<file path="src/rtl/fetch_pkg.sv">
// Shared types and constants for the instruction-fetch stage.
// The fetch FSM state encoding, reset defaults and word-address helpers live here.
package fetch_pkg;

  localparam logic [31:0] RESET_PC_DEF = 32'h0000_0000;
  localparam logic [31:0] WORD_BYTES   = 32'd4;
  localparam logic [31:0] ALIGN_MASK   = 32'hFFFF_FFFC;

  typedef enum logic [1:0] {
    ST_REQ  = 2'd0,
    ST_WAIT = 2'd1,
    ST_HOLD = 2'd2
  } fetch_state_e;

  // Wraps modulo 2^32 with no carry out.
  function automatic logic [31:0] pc_plus4(input logic [31:0] pc);
    return pc + WORD_BYTES;
  endfunction

endpackage

</file>
<file path="src/rtl/fetch_pc_reg.sv">
// Architectural PC plus redirect bookkeeping (pending redirect, kill of in-flight fetch).
// Selects the next PC from {pc+4, redirect_pc, pend_pc} based on the fetch FSM state.
module fetch_pc_reg
  import fetch_pkg::*;
#(
  parameter logic [31:0] RESET_PC = RESET_PC_DEF
) (
  input  logic         clk,
  input  logic         rst_n,
  input  fetch_state_e i_state,
  input  logic         i_redirect_valid,
  input  logic [31:0]  i_redirect_pc,
  input  logic         i_req_fire,
  input  logic         i_rsp_valid,
  input  logic         i_handshake,
  output logic [31:0]  o_pc,
  output logic [31:0]  o_pc4,
  output logic         o_kill
);

  logic [31:0] r_pc;
  logic [31:0] r_pend_pc;
  logic        r_pend;
  logic        r_kill;

  logic [31:0] w_redir_pc;
  logic        w_kill_eff;
  logic [31:0] w_pc_next;

  assign w_redir_pc = i_redirect_pc & ALIGN_MASK;
  // A redirect in the same cycle as a WAIT response also kills that response.
  assign w_kill_eff = r_kill | i_redirect_valid;

  always_comb begin
    w_pc_next = r_pc;
    case (i_state)
      ST_WAIT: begin
        if (i_rsp_valid && w_kill_eff) begin
          w_pc_next = i_redirect_valid ? w_redir_pc : r_pend_pc;
        end
      end
      ST_HOLD: begin
        if (i_redirect_valid) begin
          w_pc_next = w_redir_pc;
        end else if (i_handshake) begin
          w_pc_next = pc_plus4(r_pc);
        end
      end
      default: ;
    endcase
  end

  always_ff @(posedge clk or negedge rst_n) begin
    if (!rst_n) begin
      r_pc      <= RESET_PC;
      r_pend_pc <= RESET_PC;
      r_pend    <= 1'b0;
      r_kill    <= 1'b0;
    end else begin
      r_pc <= w_pc_next;
      if (i_redirect_valid) begin
        r_pend_pc <= w_redir_pc;
      end
      case (i_state)
        ST_REQ: begin
          // The request address must not move, so a redirect here becomes a kill once accepted.
          if (i_req_fire) begin
            r_kill <= r_pend | i_redirect_valid;
            r_pend <= 1'b0;
          end else if (i_redirect_valid) begin
            r_pend <= 1'b1;
          end
        end
        ST_WAIT: begin
          if (i_rsp_valid) begin
            r_kill <= 1'b0;
          end else if (i_redirect_valid) begin
            r_kill <= 1'b1;
          end
        end
        default: ;
      endcase
    end
  end

  assign o_pc   = r_pc;
  assign o_pc4  = pc_plus4(r_pc);
  assign o_kill = w_kill_eff;

endmodule

</file>
<file path="src/rtl/fetch_unit.sv">
// Instruction-fetch stage: one outstanding imem request at a time, {instr, pc+4} to decode.
// valid/ready: a transfer happens on a rising edge where valid && ready; valid holds with stable payload until then.
module fetch_unit
  import fetch_pkg::*;
#(
  parameter logic [31:0] RESET_PC = RESET_PC_DEF,
  parameter int          ADDR_W   = 32
) (
  input  logic              clk,
  input  logic              rst_n,
  input  logic              redirect_valid,
  input  logic [ADDR_W-1:0] redirect_pc,
  output logic              imem_req_valid,
  input  logic              imem_req_ready,
  output logic [ADDR_W-1:0] imem_req_addr,
  input  logic              imem_rsp_valid,
  input  logic [31:0]       imem_rsp_data,
  output logic              if_valid,
  input  logic              if_ready,
  output logic [31:0]       if_instruction,
  output logic [ADDR_W-1:0] if_pc4,
  output fetch_state_e      dbg_state
);

  fetch_state_e r_state;
  logic         r_req_valid;
  logic         r_if_valid;
  logic [31:0]  r_instr;
  logic [31:0]  r_pc4;

  logic [31:0]  w_pc;
  logic [31:0]  w_pc4;
  logic         w_kill;
  logic         w_req_fire;
  logic         w_handshake;

  assign w_req_fire  = r_req_valid & imem_req_ready;
  // Squash toward decode in any redirect cycle so no stale handshake completes.
  assign if_valid    = r_if_valid & ~redirect_valid;
  assign w_handshake = if_valid & if_ready;

  fetch_pc_reg #(
    .RESET_PC(RESET_PC)
  ) u_pc_reg (
    .clk              (clk),
    .rst_n            (rst_n),
    .i_state          (r_state),
    .i_redirect_valid (redirect_valid),
    .i_redirect_pc    (redirect_pc),
    .i_req_fire       (w_req_fire),
    .i_rsp_valid      (imem_rsp_valid),
    .i_handshake      (w_handshake),
    .o_pc             (w_pc),
    .o_pc4            (w_pc4),
    .o_kill           (w_kill)
  );

  always_ff @(posedge clk or negedge rst_n) begin
    if (!rst_n) begin
      r_state     <= ST_REQ;
      r_req_valid <= 1'b0;
      r_if_valid  <= 1'b0;
      r_instr     <= '0;
      r_pc4       <= '0;
    end else begin
      case (r_state)
        ST_REQ: begin
          if (w_req_fire) begin
            r_state     <= ST_WAIT;
            r_req_valid <= 1'b0;
          end else begin
            r_req_valid <= 1'b1;
          end
        end
        ST_WAIT: begin
          if (imem_rsp_valid) begin
            if (w_kill) begin
              r_state     <= ST_REQ;
              r_req_valid <= 1'b1;
            end else begin
              r_state    <= ST_HOLD;
              r_if_valid <= 1'b1;
              r_instr    <= imem_rsp_data;
              r_pc4      <= w_pc4;
            end
          end
        end
        ST_HOLD: begin
          if (redirect_valid || w_handshake) begin
            r_state     <= ST_REQ;
            r_if_valid  <= 1'b0;
            r_req_valid <= 1'b1;
          end
        end
        default: begin
          r_state     <= ST_REQ;
          r_req_valid <= 1'b0;
          r_if_valid  <= 1'b0;
        end
      endcase
    end
  end

  assign imem_req_valid = r_req_valid;
  assign imem_req_addr  = r_req_valid ? w_pc : '0;
  assign if_instruction = r_instr;
  assign if_pc4         = r_pc4;
  assign dbg_state      = r_state;

endmodule

</file>
<file path="config.mk">
export PLATFORM = asap7
export DESIGN_NAME = fetch_unit
export DESIGN_NICKNAME = d
export VERILOG_FILES = /design/src/rtl/fetch_pkg.sv /design/src/rtl/fetch_pc_reg.sv /design/src/rtl/fetch_unit.sv
export SDC_FILE = /design/constraint.sdc
export NUM_CORES = 1
export LEC_CHECK = 0
export ABC_AREA = 1
export ABC_CLOCK_PERIOD_IN_PS = 350
export BUFFER_PORTS_ARGS = -buffer_cell BUFx3_ASAP7_75t_R
export CAP_MARGIN = 10
export CORE_MARGIN = 1
export CORE_UTILIZATION = 57
export CORNER = TC
export CTS_CLUSTER_DIAMETER = 40
export CTS_CLUSTER_SIZE = 10
export DETAILED_ROUTE_END_ITERATION = 10
export PLACE_DENSITY = 0.9
export SYNTH_ARGS = -nofsm -noshare
export SYNTH_HDL_FRONTEND = slang
export SYNTH_SLANG_ARGS = --single-unit
</file>
<file path="constraint.sdc">
# times in ps, capacitances in fF
create_clock -name clk -period 350 [get_ports clk]
set_input_delay 35 -clock clk [delete_from_list [all_inputs] [get_ports clk]]
set_output_delay 35 -clock clk [all_outputs]
set_load 0.5 [all_outputs]
</file>
* Yosys cells after proc, flatten, opt, wreduce, memory -nomap -nowiden *
Index checks and enable logic that the tools add are counted.

cells by class
  $add $sub $neg = 1
  equal/unequal tests = 10
  mux-type cells = 25
  bitwise operators = 8
  reduce and logical (&&, ||, !) cells = 13

operator list
  kind                   number
  $mux 32                5
  $pmux 32 s2            1
  $add 32x3->32 const B  1
  $reduce_and 3->1       5
  $mux 1                 11
  $mux 2                 4
  $ne 2x1->1 const B     3
  $ne 2x2->1 const B     3
  $ne 3x3->1 const B     2
  $pmux 1 s3             2
  $pmux 2 s3             1
  $reduce_bool 2->1      3
  $reduce_and 4->1       1
  $and 1x1->1            3
  $not 1->1              3
  $eq 2x1->1 const B     1
  $eq 2x2->1 const B     1
  $logic_not 2->1        1
  $or 1x1->1             2
  $pmux 1 s2             1
  $reduce_and 2->1       1
  $logic_and 1x1->1      1
  $logic_or 1x1->1       1

storage, ports and cells
  register bits after elaboration = 134
  output and inout port bits = 100

* Depth between registers and ports, before layout *
Gate-level depths: netlist (run 1).

  word-level depth = 6
  mapped depth = 10

* By module *
From an unflattened synthesis (run 1), not the netlist that was laid out.

unflattened totals
  cell total of the unflattened synthesis = 897
  area, all modules = 119.002 sq um

by module, submodules not included
  module        times used  cells each  area each (sq um)  sequential area each (sq um)
  fetch_pc_reg  1           489         65.216             25.019
  fetch_unit    1           408         53.786             25.777

* Least setup slack after synthesis (run 1) *
No wires, ideal clock.

  kind = register to register
  start point = register r_state[1] (netlist: dbg_state[1])
  end point = register u_pc_reg.r_pc[29] (netlist: u_pc_reg.o_pc[29])
  setup time = 20.5 ps
  data arrival time = 287.9 ps
  path slack = 41.5 ps
  stages on the path, launching flop included = 11
  path buffers = 1
  clock period less this slack = 308.5 ps
  path through = DFFASRHQNx1 -> INVx4 -> NOR2x2 -> NAND2x2 -> OAI21x1 -> NOR2x2 -> NAND2x2 -> BUFx6f -> NAND2x1 -> OAI21x1 -> NOR2x2

on the way
  cells in the longest elaborated chain, start to end = 3

ends and longest elaborated chain
  item                                                RTL line            RTL
  start, declared                                     fetch_unit.sv:25    fetch_state_e r_state;
  start signal, assigned                              fetch_unit.sv:60    r_state <= ST_REQ;
  start signal, assigned                              fetch_unit.sv:69    r_state <= ST_WAIT;
  start signal, assigned                              fetch_unit.sv:78    r_state <= ST_REQ;
  $eq 2x2->1 or $eq 2x1->1 (tied branches)            fetch_pc_reg.sv:36  case (i_state)
  $ne 3x3->1 (no line), or another cell as far along  --
  $reduce_and 3->1 (no line)                          --
  end signal, assigned                                fetch_pc_reg.sv:60  r_pc <= w_pc_next;
  end, declared                                       fetch_pc_reg.sv:21  logic [31:0] r_pc;

Several ways; a longest one is shown, not always the timed one.
A chain may end at the register's enable or synchronous reset.

* Worst setup path after layout (run 1) *
  start point = register r_state[0] (netlist: dbg_state[0])
  end point = register u_pc_reg.r_pc[29] (netlist: u_pc_reg.o_pc[29])

Same word-level chain as after synthesis.

==> impl_metrics.csv, run 1 <==
group,metric,value,unit
outcome,status,"finished, final reports clean",
worst_setup_path,slowest_delay,87,ps
sta,timing.setup.tns,0,ps
routing,wl,2490,µm
floorplanning,die_area,257,µm²
sta,fin_crit_sh,96.2,%
yosys,synthesis.instances,813,
worst_setup_path,path_max_fanout,15,
floorplanning,core,193,µm²
worst_setup_path,setup.worst_path.class,"flop to flop",
cts,numCtsBuffers,17,
sta,setup_viol,0,
yosys,ys_ff_latch,134,
worst_setup_path,crit_path_cell_trace,"NOR2x2, NAND2x2, OAI21x1, NOR2x2, NAND2x2, BUFx3, NAND2x1, OAI21x1, NOR2x2",
cts,cts_tree,"built",
yosys,yosysTopAreaCell,"DFFASRHQNx1",
sta,rsz0062_at_grt,"false",
sta,skew,5.53,ps
routing,first_iter_violations,177,
yosys,synthFlopType,"DFFASRHQNx1",
worst_setup_path,cp.arrival,399,ps
routing,route.detailed.drc,0,
power,p_leak,102,nW
sta,worst_pin_slew,196,ps
cells_and_area,drive_gt1_share,33.9,%
worst_setup_path,critPathRequiredTime,412,ps
routing,viasPerCell,6.38,
yosys,synth_most_common_cell,"NOR2x1",
global_routing,grt_overflow,0,
global_routing,grt_pass1_wl,3990,µm
cts,cts.sinks,134,
power,power,2.60,mW
yosys,synthTopCellsByArea,"DFFASRHQNx1 (45%), NOR2x1 (14%), AO21x1 (7.5%)",
yosys,synth_top_area_share,45.4,%
worst_setup_path,cp_num_buf_inv,1,
placed_design,routabilityCongestion,0.557,
job,max_cap_violations,0,
cts,htreeDepth,4,
power,power_density,17600,nW/µm²
cts,cts.clk_slew.worst_paths,15,ps
sta,slew_violations,0,
sta,period_minus_slack,337,ps
sta,maxSlewHeadroom,38.6,%
routing,dr.pass1.iters,4,
floorplanning,fp.dieH,16.0,µm
global_routing,track_usage,12.0,%
floorplanning,ios,170,
cts,insertion_delay,84,ps
yosys,yosysSeqAreaShare,45.4,%
placed_design,hpwl,1720,µm
yosys,yosys_warnings,1,
worst_setup_path,crit_path_start_kind,"flop",
cells_and_area,diodes,0,
global_routing,grt_max_degree,96,
cells_and_area,nNetsFinal,1296,
sta,fmax,2970,MHz
cts,clockBufferDepth,2,
cts,post-cts-setup-buffer-count,0,
worst_setup_path,critPathCaptureType,"flop",
cells_and_area,synthToLayoutAreaGrowth,32.1,%
placed_design,port_buffers,167,
yosys,syn_area_per_cell,0.138,µm²
routing,final_antenna_net_count,0,
worst_setup_path,path_common_cell,"NOR2x2",
floorplanning,rows,51,
sta,finalHoldViolCount,0,
routing,vias,8559,
power,ir_worst_vdd,5.84,mV
yosys,synth_cell_types,32,
yosys,synth_commonest_cells,"NOR2x1 (184), DFFASRHQNx1 (134), AO21x1 (96), INVx1 (90), NAND2x1 (77)",
global_routing,grt_pass1_vias,8134,
floorplanning,start_util,58.2,%
floorplanning,die_x,16.0,µm
yosys,async_reset_ff_share,100,%
worst_setup_path,slowest_stage,"DFFASRHQNx1",
min_path,min_path_type,"input port to flop",
yosys,syn-cell-area,112,µm²
routing,wl_per_cell,1.86,µm
worst_setup_path,crit_family,"simple AND/OR/NAND/NOR gates",
cts,root_buffer,"BUFx4",
report_power, final:
part           switching, mW  internal (mW)  total, mW
Sequential             0.195          0.692      0.887
Combinational          0.629          0.623       1.25
Clock                  0.189          0.269      0.458
flip-flops by register name, summed over array words and instances, names as in the netlist, 2 cells and up:
signal              cells
if_instruction         32
if_pc4                 32
u_pc_reg.o_pc          32
u_pc_reg.r_pend_pc     32
dbg_state               2
per-stage QoR:
stage	instance area (µm²)	hold slack (ps)	setup slack (ps)	cells	util, %
6_report	148	3.42	13.2	1341	76.8
5_1_grt	148	0.149	1.44	1341	76.8
4_1_cts	148	1.56	19.2	1339	76.7
3_5_place_dp	133	53.4	22.8	1180	69.2
3_3_place_gp	133	53.0	27.1	1180	69.2
2_1_floorplan	118	13.8	41.5	946	-
area by class of cell:
type,count,area [µm²]
Tap cell,102,2.97
Inverter,95,4.30
Clock buffer,24,4.45
Timing Repair Buffer,312,26.0
Clock inverter,8,0.758
Sequential cell,134,50.8
Multi-Input combinational cell,532,52.8
Tie cell,134,5.86
Fill cell,860,44.7
worst min-delay path, cell delays in order:
cell	delay, ps
BUFx3	12
AND2x2	20
INVx1	11
AO21x1	21
worst paths after layout:
kind	start	end	slack (ps)	cells past startpoint
max	dbg_state[0]	u_pc_reg.o_pc[29]	13	9
min in group asynchronous	rst_n	if_pc4[19]	7	4
max in group asynchronous	rst_n	u_pc_reg.o_pc[26]	252	4
max reg2reg	dbg_state[0]	u_pc_reg.o_pc[29]	13	9
min reg2reg	u_pc_reg.r_pend_pc[1]	u_pc_reg.r_pend_pc[1]	53	1
min	if_ready	dbg_state[1]	3	4
placed cells by master, fill, tap and decap left out, drive strengths merged, types with 6 or more instances in the layout:
master / instances
AND3: 7
NAND3: 14
INV: 103
AND2: 27
AO21: 96
TIEHI: 134
DFFASRHQN: 134
AOI22: 7
BUF: 336
OA21: 6
OR2: 6
XOR2: 7
NAND2: 80
NOR2: 195
OAI21: 29
AOI21: 34
AO22: 9
cell families after synthesis:
group                  Yosys count  share of synthesized area, %
other                            1                        0.0391
XOR/XNOR                        12                          1.72
AO/OA/AOI/OAI                  186                          17.2
AND/OR/NAND/NOR                334                          28.2
flip-flops                     134                          45.4
buffers and inverters          146                          7.45
metal layers:
| layer | global-route usage [%] | wire, µm | share of wire (%) |
|---|---|---|---|
| M2 | 26.4 | 818 | 33 |
| M3 | 25.3 | 1300 | 52 |
| M4 | 3.21 | 280 | 11 |
| M5 | 3.47 | 97 | 3.9 |
| M6 | 0 | 0 | 0 |
| M7 | 0 | 0 | 0 |
repair_timing:
action,4_1_cts,5_1_grt
gates resized for setup,0,0
endpoints found under the setup margin,0,0
hold endpoints to repair,134,2
hold buffers,127,2
(Power assumes the default switching activity.)
==> run 2, diff against run 1 <==
- BUFFER_PORTS_ARGS: -buffer_cell BUFx3_ASAP7_75t_R -> -buffer_cell BUFx2_ASAP7_75t_R
- REMOVE_ABC_BUFFERS: not set -> 1
==> run 2 against run 1 <==
First-iteration DRC count fell by 11%. Power decreased by 1.7%. Routed wire length did not move. Final cell count unchanged. Count of clock-buffer cells in the layout is 3 higher.
==> impl_metrics.csv, run 2 (synthesis results as in run 1) <==
group,metric,value,unit
sta,slew_violations,0,
sta,fmax,2960,MHz
routing,wl_per_cell,1.86,µm
power,swShare,39.1,%
sta,rsz0062_at_grt,"false",
routing,final_antenna_net_count,0,
routing,first_iter_violations,157,
worst_setup_path,crit_path_start_kind,"flop",
power,switching_power,0.998,mW
floorplanning,fp.dieH,16.0,µm
cells_and_area,final_cells,1341,
routing,viasPerCell,6.44,
worst_setup_path,setup.worst_path.class,"flop to flop",
cells_and_area,design_area,146,µm²
sta,fin_crit_sh,96.4,%
worst_setup_path,crit_path_cell_trace,"NOR2x2, AND3x1, BUFx24, NOR2x1, AOI21x1",
floorplanning,ios,170,
floorplanning,core,193,µm²
cts,cts.clk_slew.worst_paths,15,ps
placed_design,routabilityCongestion,0.562,
routing,dr.pass1.iters,3,
floorplanning,die_area,257,µm²
worst_setup_path,crit_family,"simple AND/OR/NAND/NOR gates",
cells_and_area,drive_gt1_share,33.9,%
outcome,status,"finished, final reports clean",
sta,setup_viol,0,
cells_and_area,fillers,895,
floorplanning,die_x,16.0,µm
cells_and_area,mostFrequentLayoutCell,"BUFx2",
placed_design,placed_cells,1181,
power,p_leak,96.5,nW
sta,skew,5.13,ps
floorplanning,rows,51,
cts,cts_tree,"built",
worst_setup_path,critPathRequiredTime,408,ps
placed_design,port_buffers,167,
cts,insertion_delay,84,ps
power,internal-power,1.56,mW
worst_setup_path,cp.arrival,395,ps
power,clock_power_share,18.7,%
sta,period_minus_slack,337,ps
global_routing,grt_pass1_wl,4020,µm
cts,cts.sinks,134,
sta,finalHoldViolCount,0,
power,p_seq_share,34.8,%
routing,wl,2490,µm
cells_and_area,nNetsFinal,1297,
routing,vias,8635,
routing,route.detailed.drc,0,
worst_setup_path,slowest_stage,"DFFASRHQNx1",
worst_setup_path,critPathCaptureType,"flop",
global_routing,grt_pass1_vias,8109,
power,ir_worst_vdd,5.53,mV
cells_and_area,layout_common_cells,"BUFx2 (295), NOR2x1 (184), DFFASRHQNx1 (134), TIEHIx1 (134), AO21x1 (96)",
floorplanning,start_util,58.2,%
sta,maxSlewHeadroom,41.4,%
cts,cts_resized,0,
power,p_comb_share,46.5,%
global_routing,grt_overflow,0,
placed_design,hpwl,1710,µm
worst_setup_path,path_max_fanout,85,
placed_design,place_area,131,µm²
global_routing,grt_max_degree,86,
job,max_cap_violations,0,
sta,worst_pin_slew,188,ps
cells_and_area,diodes,0,
cts,htreeDepth,4,
cells_and_area,synthToLayoutAreaGrowth,30.2,%
power,power_density,17500,nW/µm²
worst_setup_path,slowest_delay,88,ps
worst_setup_path,cp_num_buf_inv,1,
cts,root_buffer,"BUFx4",
global_routing,track_usage,12.0,%
min_path,min_path_type,"input port to async pin",
cts,numCtsBuffers,17,
cts,clockBufferDepth,2,
-- run 2: cell types whose count changed in the layout (fill, tap and decap cells not counted) --
cell and change:
INVx5 -3, INVx4 -1, BUFx10 +4, BUFx6f +1
BUFx2 +164, INVx3 +1, INVx6 -1, BUFx3 -164
BUFx8 -1
-- run 2: metrics by stage --
step	hold WS [ps]	TNS, ps	util, %	power (mW)	setup slack, ps
final	4.71	0	75.7	2.55	12.7
after CTS	2.68	0	75.7	2.55	23.4
after floorplan	13.8	-21477	-	1.70	-463
after global routing	0.738	0	75.7	2.65	8.20
after detailed placement	53.5	0	68.0	2.04	24.1
after global placement	52.9	0	68.0	2.02	25.8
-- run 2: area by class of cell --
class	count	area, µm²	share of cell area, %
multi-input cells	532	52.8	36.2
clock buffers	27	5.09	3.49
repair buffers	313	23.7	16.3
clock inverters	4	0.321	0.220
flip-flops and latches	134	50.8	34.8
inverters	95	4.30	2.95
tie cells	134	5.86	4.02
well taps	102	2.97	2.04
-- run 2: path summary, 6_finish.rpt --
path	start	to	slack [ps]	cells after the start
min in group clk	imem_rsp_data[27]	if_instruction[27]	5	4
setup / recovery	dbg_state[0]	if_pc4[20]	13	5
max in group asynchronous	rst_n	u_pc_reg.o_pc[5]	229	4
hold / removal	rst_n	u_pc_reg.o_pc[19]	5	3
hold reg to reg	u_pc_reg.r_pend_pc[1]	u_pc_reg.r_pend_pc[1]	54	1
setup reg to reg	dbg_state[0]	if_pc4[20]	13	5
-- run 2: metal layers --
| layer | track usage [%] | wire (µm) | up-vias |
|---|---|---|---|
| M6 | 0 | 0 | 0 |
| M3 | 25.0 | 1280 | 682 |
| M2 | 27.6 | 823 | 4643 |
| M5 | 2.90 | 64 | 0 |
| M7 | 0 | 0 | - |
| M4 | 2.96 | 325 | 82 |
| M1 | - | - | 3228 |
-- run 2: tightest hold or removal path, cell delays in order --
cell and delay (ps):
BUFx2 13, BUFx2 16, BUFx4 48
-- run 2: repair_timing --
action | CTS | global route
endpoints found under the hold margin | 148 | 0
endpoints found under the setup margin | 0 | 2
hold buffers | 127 | 0
setup buffers | 0 | 2
-- run 2: power groups by stage --
stage	logic (mW)	registers, mW	clock network (mW)
4_1_cts	1.18	0.884	0.481
2_1_floorplan	0.806	0.894	0
3_5_place_dp	1.15	0.893	0
6_report	1.19	0.888	0.478
5_1_grt	1.25	0.901	0.496
3_3_place_gp	1.13	0.888	0
==> run 3, diff against run 2 <==
- PLACE_DENSITY: 0.9 -> 0.89
- SYNTH_HIERARCHICAL: not set -> 1
- SYNTH_MINIMUM_KEEP_SIZE: not set -> 0
==> run 3 against run 2 <==
Utilization is 1.7 points lower. Die area is 5.5% higher. Count of clock-buffer cells in the layout is 4 lower. Hold slack better by 0.067 ps. Sequential cell count stayed put. Global-route usage is 0.65 points lower. Critical endpoint is now u_pc_reg/o_pc[19]. Largest power group unchanged.
==> impl_metrics.csv, run 3 <==
group,metric,value,unit
cells_and_area,mostFrequentLayoutCell,"BUFx2",
yosys,synth_cell_types,35,
yosys,synth_commonest_cells,"INVx1 (180), DFFASRHQNx1 (134), NAND2x1 (116), OAI21x1 (103), NOR2x1 (86)",
power,ir_worst_vdd,4.42,mV
routing,wl_m3,1240,µm
routing,route.detailed.drc,0,
sta,final.setup.worst_slack,16.7,ps
cells_and_area,layout_common_cells,"BUFx2 (307), INVx1 (180), DFFASRHQNx1 (134), TIEHIx1 (134), NAND2x1 (116)",
global_routing,grt_pass1_vias,8616,
placed_design,port_buffers,167,
routing,viasPerCell,6.08,
worst_setup_path,slowest_stage,"DFFASRHQNx1",
yosys,synth_top_area_share,42.7,%
placed_design,place_area,137,µm²
global_routing,grt_overflow,0,
cts,insertion_delay,83,ps
sta,slew_violations,0,
worst_setup_path,reg2reg_depth,9,
floorplanning,die_area,271,µm²
yosys,synth_most_common_cell,"INVx1",
worst_setup_path,cp_num_buf_inv,4,
sta,rsz0062_at_grt,"false",
yosys,syn-cell-area,119,µm²
sta,maxSlewHeadroom,54.5,%
cells_and_area,post-route-util,74.0,%
worst_setup_path,critPathRequiredTime,412,ps
cells_and_area,drive_gt1_share,35.8,%
worst_setup_path,path_common_cell,"OAI21x1",
global_routing,grt_max_degree,50,
sta,skew,5.84,ps
cts,post-cts-setup-buffer-count,0,
outcome,status,"finished, final reports clean",
routing,vias,8818,
power,power,2.37,mW
yosys,yosysTopAreaCell,"DFFASRHQNx1",
min_path,hold_depth,5,
worst_setup_path,cp.arrival,395,ps
routing,first_iter_violations,191,
floorplanning,ios,170,
routing,wl,2420,µm
floorplanning,rows,53,
routing,final_antenna_net_count,0,
cts,cts_resized,0,
min_path,min_path_type,"input port to flop",
worst_setup_path,crit_family,"buffers and inverters",
cells_and_area,diodes,0,
yosys,yosys_warnings,33,
yosys,synthTopCellsByArea,"DFFASRHQNx1 (43%), OAI21x1 (10%), NAND2x1 (8.5%)",
cts,cts_tree,"built",
job,max_cap_violations,0,
power,power_density,15500,nW/µm²
power,p_leak,105,nW
global_routing,track_usage,11.3,%
cells_and_area,nNetsFinal,1402,
cells_and_area,design_area,153,µm²
cts,clockBufferDepth,2,
worst_setup_path,setup.worst_path.class,"flop to flop",
cells_and_area,fillers,1061,
worst_setup_path,cp_num_cells,9,
cts,root_buffer,"BUFx4",
sta,whs,4.78,ps
routing,wl_per_cell,1.67,µm
sta,worst_pin_slew,146,ps
sta,fmax,3000,MHz
worst_setup_path,slowest_delay,61,ps
floorplanning,core,206,µm²
routing,wl_m4,267,µm
routing,wl_m2,835,µm
worst_setup_path,crit_path_cell_trace,"INVx1, NOR2x2, INVx2, OR3x1, NAND2x2, BUFx6f, INVx5, OAI21x1, OAI21x1",
placed_design,routabilityCongestion,0.557,
yosys,yosysSeqAreaShare,42.7,%
global_routing,grt_busiest_layer,"M2",
sta,setup_viol,0,
cells_and_area,synthToLayoutAreaGrowth,28.3,%
global_routing,grt.m4_usage,3.03,%
sta,finalHoldViolCount,0,
sta,fin_crit_sh,95.2,%
placed_design,pre_cts_ws,26.1,ps
routing,dr.pass1.iters,4,
worst_setup_path,crit_path_start_kind,"flop",
cts,cts.sinks,134,
yosys,synthFlopType,"DFFASRHQNx1",
yosys,async_reset_ff_share,100,%
worst_setup_path,path_max_fanout,45,
sta,period_minus_slack,333,ps
floorplanning,die_x,16.4,µm
cts,htreeDepth,4,
worst_setup_path,critPathCaptureType,"flop",
yosys,synthesis.instances,897,
cts,cts.clk_slew.worst_paths,15,ps
global_routing,grt.m2_usage,25.6,%
yosys,syn_area_per_cell,0.133,µm²
floorplanning,fp.dieH,16.4,µm
yosys,ys_ff_latch,134,
floorplanning,start_util,57.7,%
global_routing,grt_use_m3,23.8,%
cts,numCtsBuffers,17,
placed_design,hpwl,1740,µm
global_routing,grt_pass1_wl,3980,µm
[run 3: cell count changes after synthesis, sizes merged, moves of 6 or more]
cell   change
OAI21     +74
AND2      +44
XOR2       +6
NAND2     +51
AOI22      -6
INV       +92
BUF       -10
AO21      -55
NOR2     -104
[run 3: where the power goes]
group	internal (mW)	total, mW	leakage, nW	switching, mW
combinational	0.521	1.14	74.6	0.615
clock	0.268	0.459	7.39	0.191
sequential	0.655	0.775	22.6	0.121
[run 3: cell families (layout without fill, tap and decap cells)]
| family | after synthesis | after routing | share of synthesized area, % |
|---|---|---|---|
| other | 2 | 134 | 0.0735 |
| DFF | 134 | 134 | 42.7 |
| AOI/OAI and AO/OA | 189 | 189 | 17.7 |
| buffers and inverters | 228 | 544 | 11.1 |
| and+or+nand+nor | 330 | 330 | 26.5 |
| xor gates and xnor gates | 14 | 14 | 1.89 |
[run 3: metal layers]
layer	part of all wire [%]	up-vias
M7	0	-
M4	11	95
M1	-	3441
M6	0	0
M5	3.3	0
M2	34	4761
M3	51	521
[run 3: worst reg2reg max path, stage by stage (launching register included)]
cell         delay [ps]
DFFASRHQNx1          61
INVx1                42
NOR2x2               28
INVx2                18
OR3x1                24
NAND2x2              11
BUFx6f               35
INVx5                49
OAI21x1              30
OAI21x1              16
[run 3: path summary, 6_finish.rpt]
kind | slack (ps) | startpoint | end
setup / recovery | 17 | dbg_state[0] | u_pc_reg/o_pc[19]
hold / removal | 5 | imem_rsp_data[27] | if_instruction[27]
min in group asynchronous | 10 | rst_n | u_pc_reg/r_pend_pc[26]
max in group asynchronous | 231 | rst_n | if_instruction[10]
hold reg to reg | 53 | u_pc_reg/r_pend_pc[0] | u_pc_reg/r_pend_pc[0]
setup reg to reg | 17 | dbg_state[0] | u_pc_reg/o_pc[19]
[run 3: through the flow]
step,setup TNS [ps],cells
final,0,1451
after global placement,0,1279
after detailed placement,0,1279
after CTS,0,1443
after global routing,0,1451
after floorplan,-32371,988
[run 3: repair_timing]
action / CTS / global route
hold buffers: 132 / 8
endpoints found under the setup margin: 0 / 0
hold endpoints to repair: 146 / 8
[run 3: layout make-up]
type,count,area [µm²],share of cell area (%)
inverters,187,8.40,5.50
multi-input cells,533,54.9,36.0
flip-flops and latches,134,50.8,33.3
clock buffers,23,4.40,2.88
repair buffers,325,24.5,16.0
well taps,106,3.09,2.02
clock inverters,9,0.773,0.506
tie cells,134,5.86,3.84
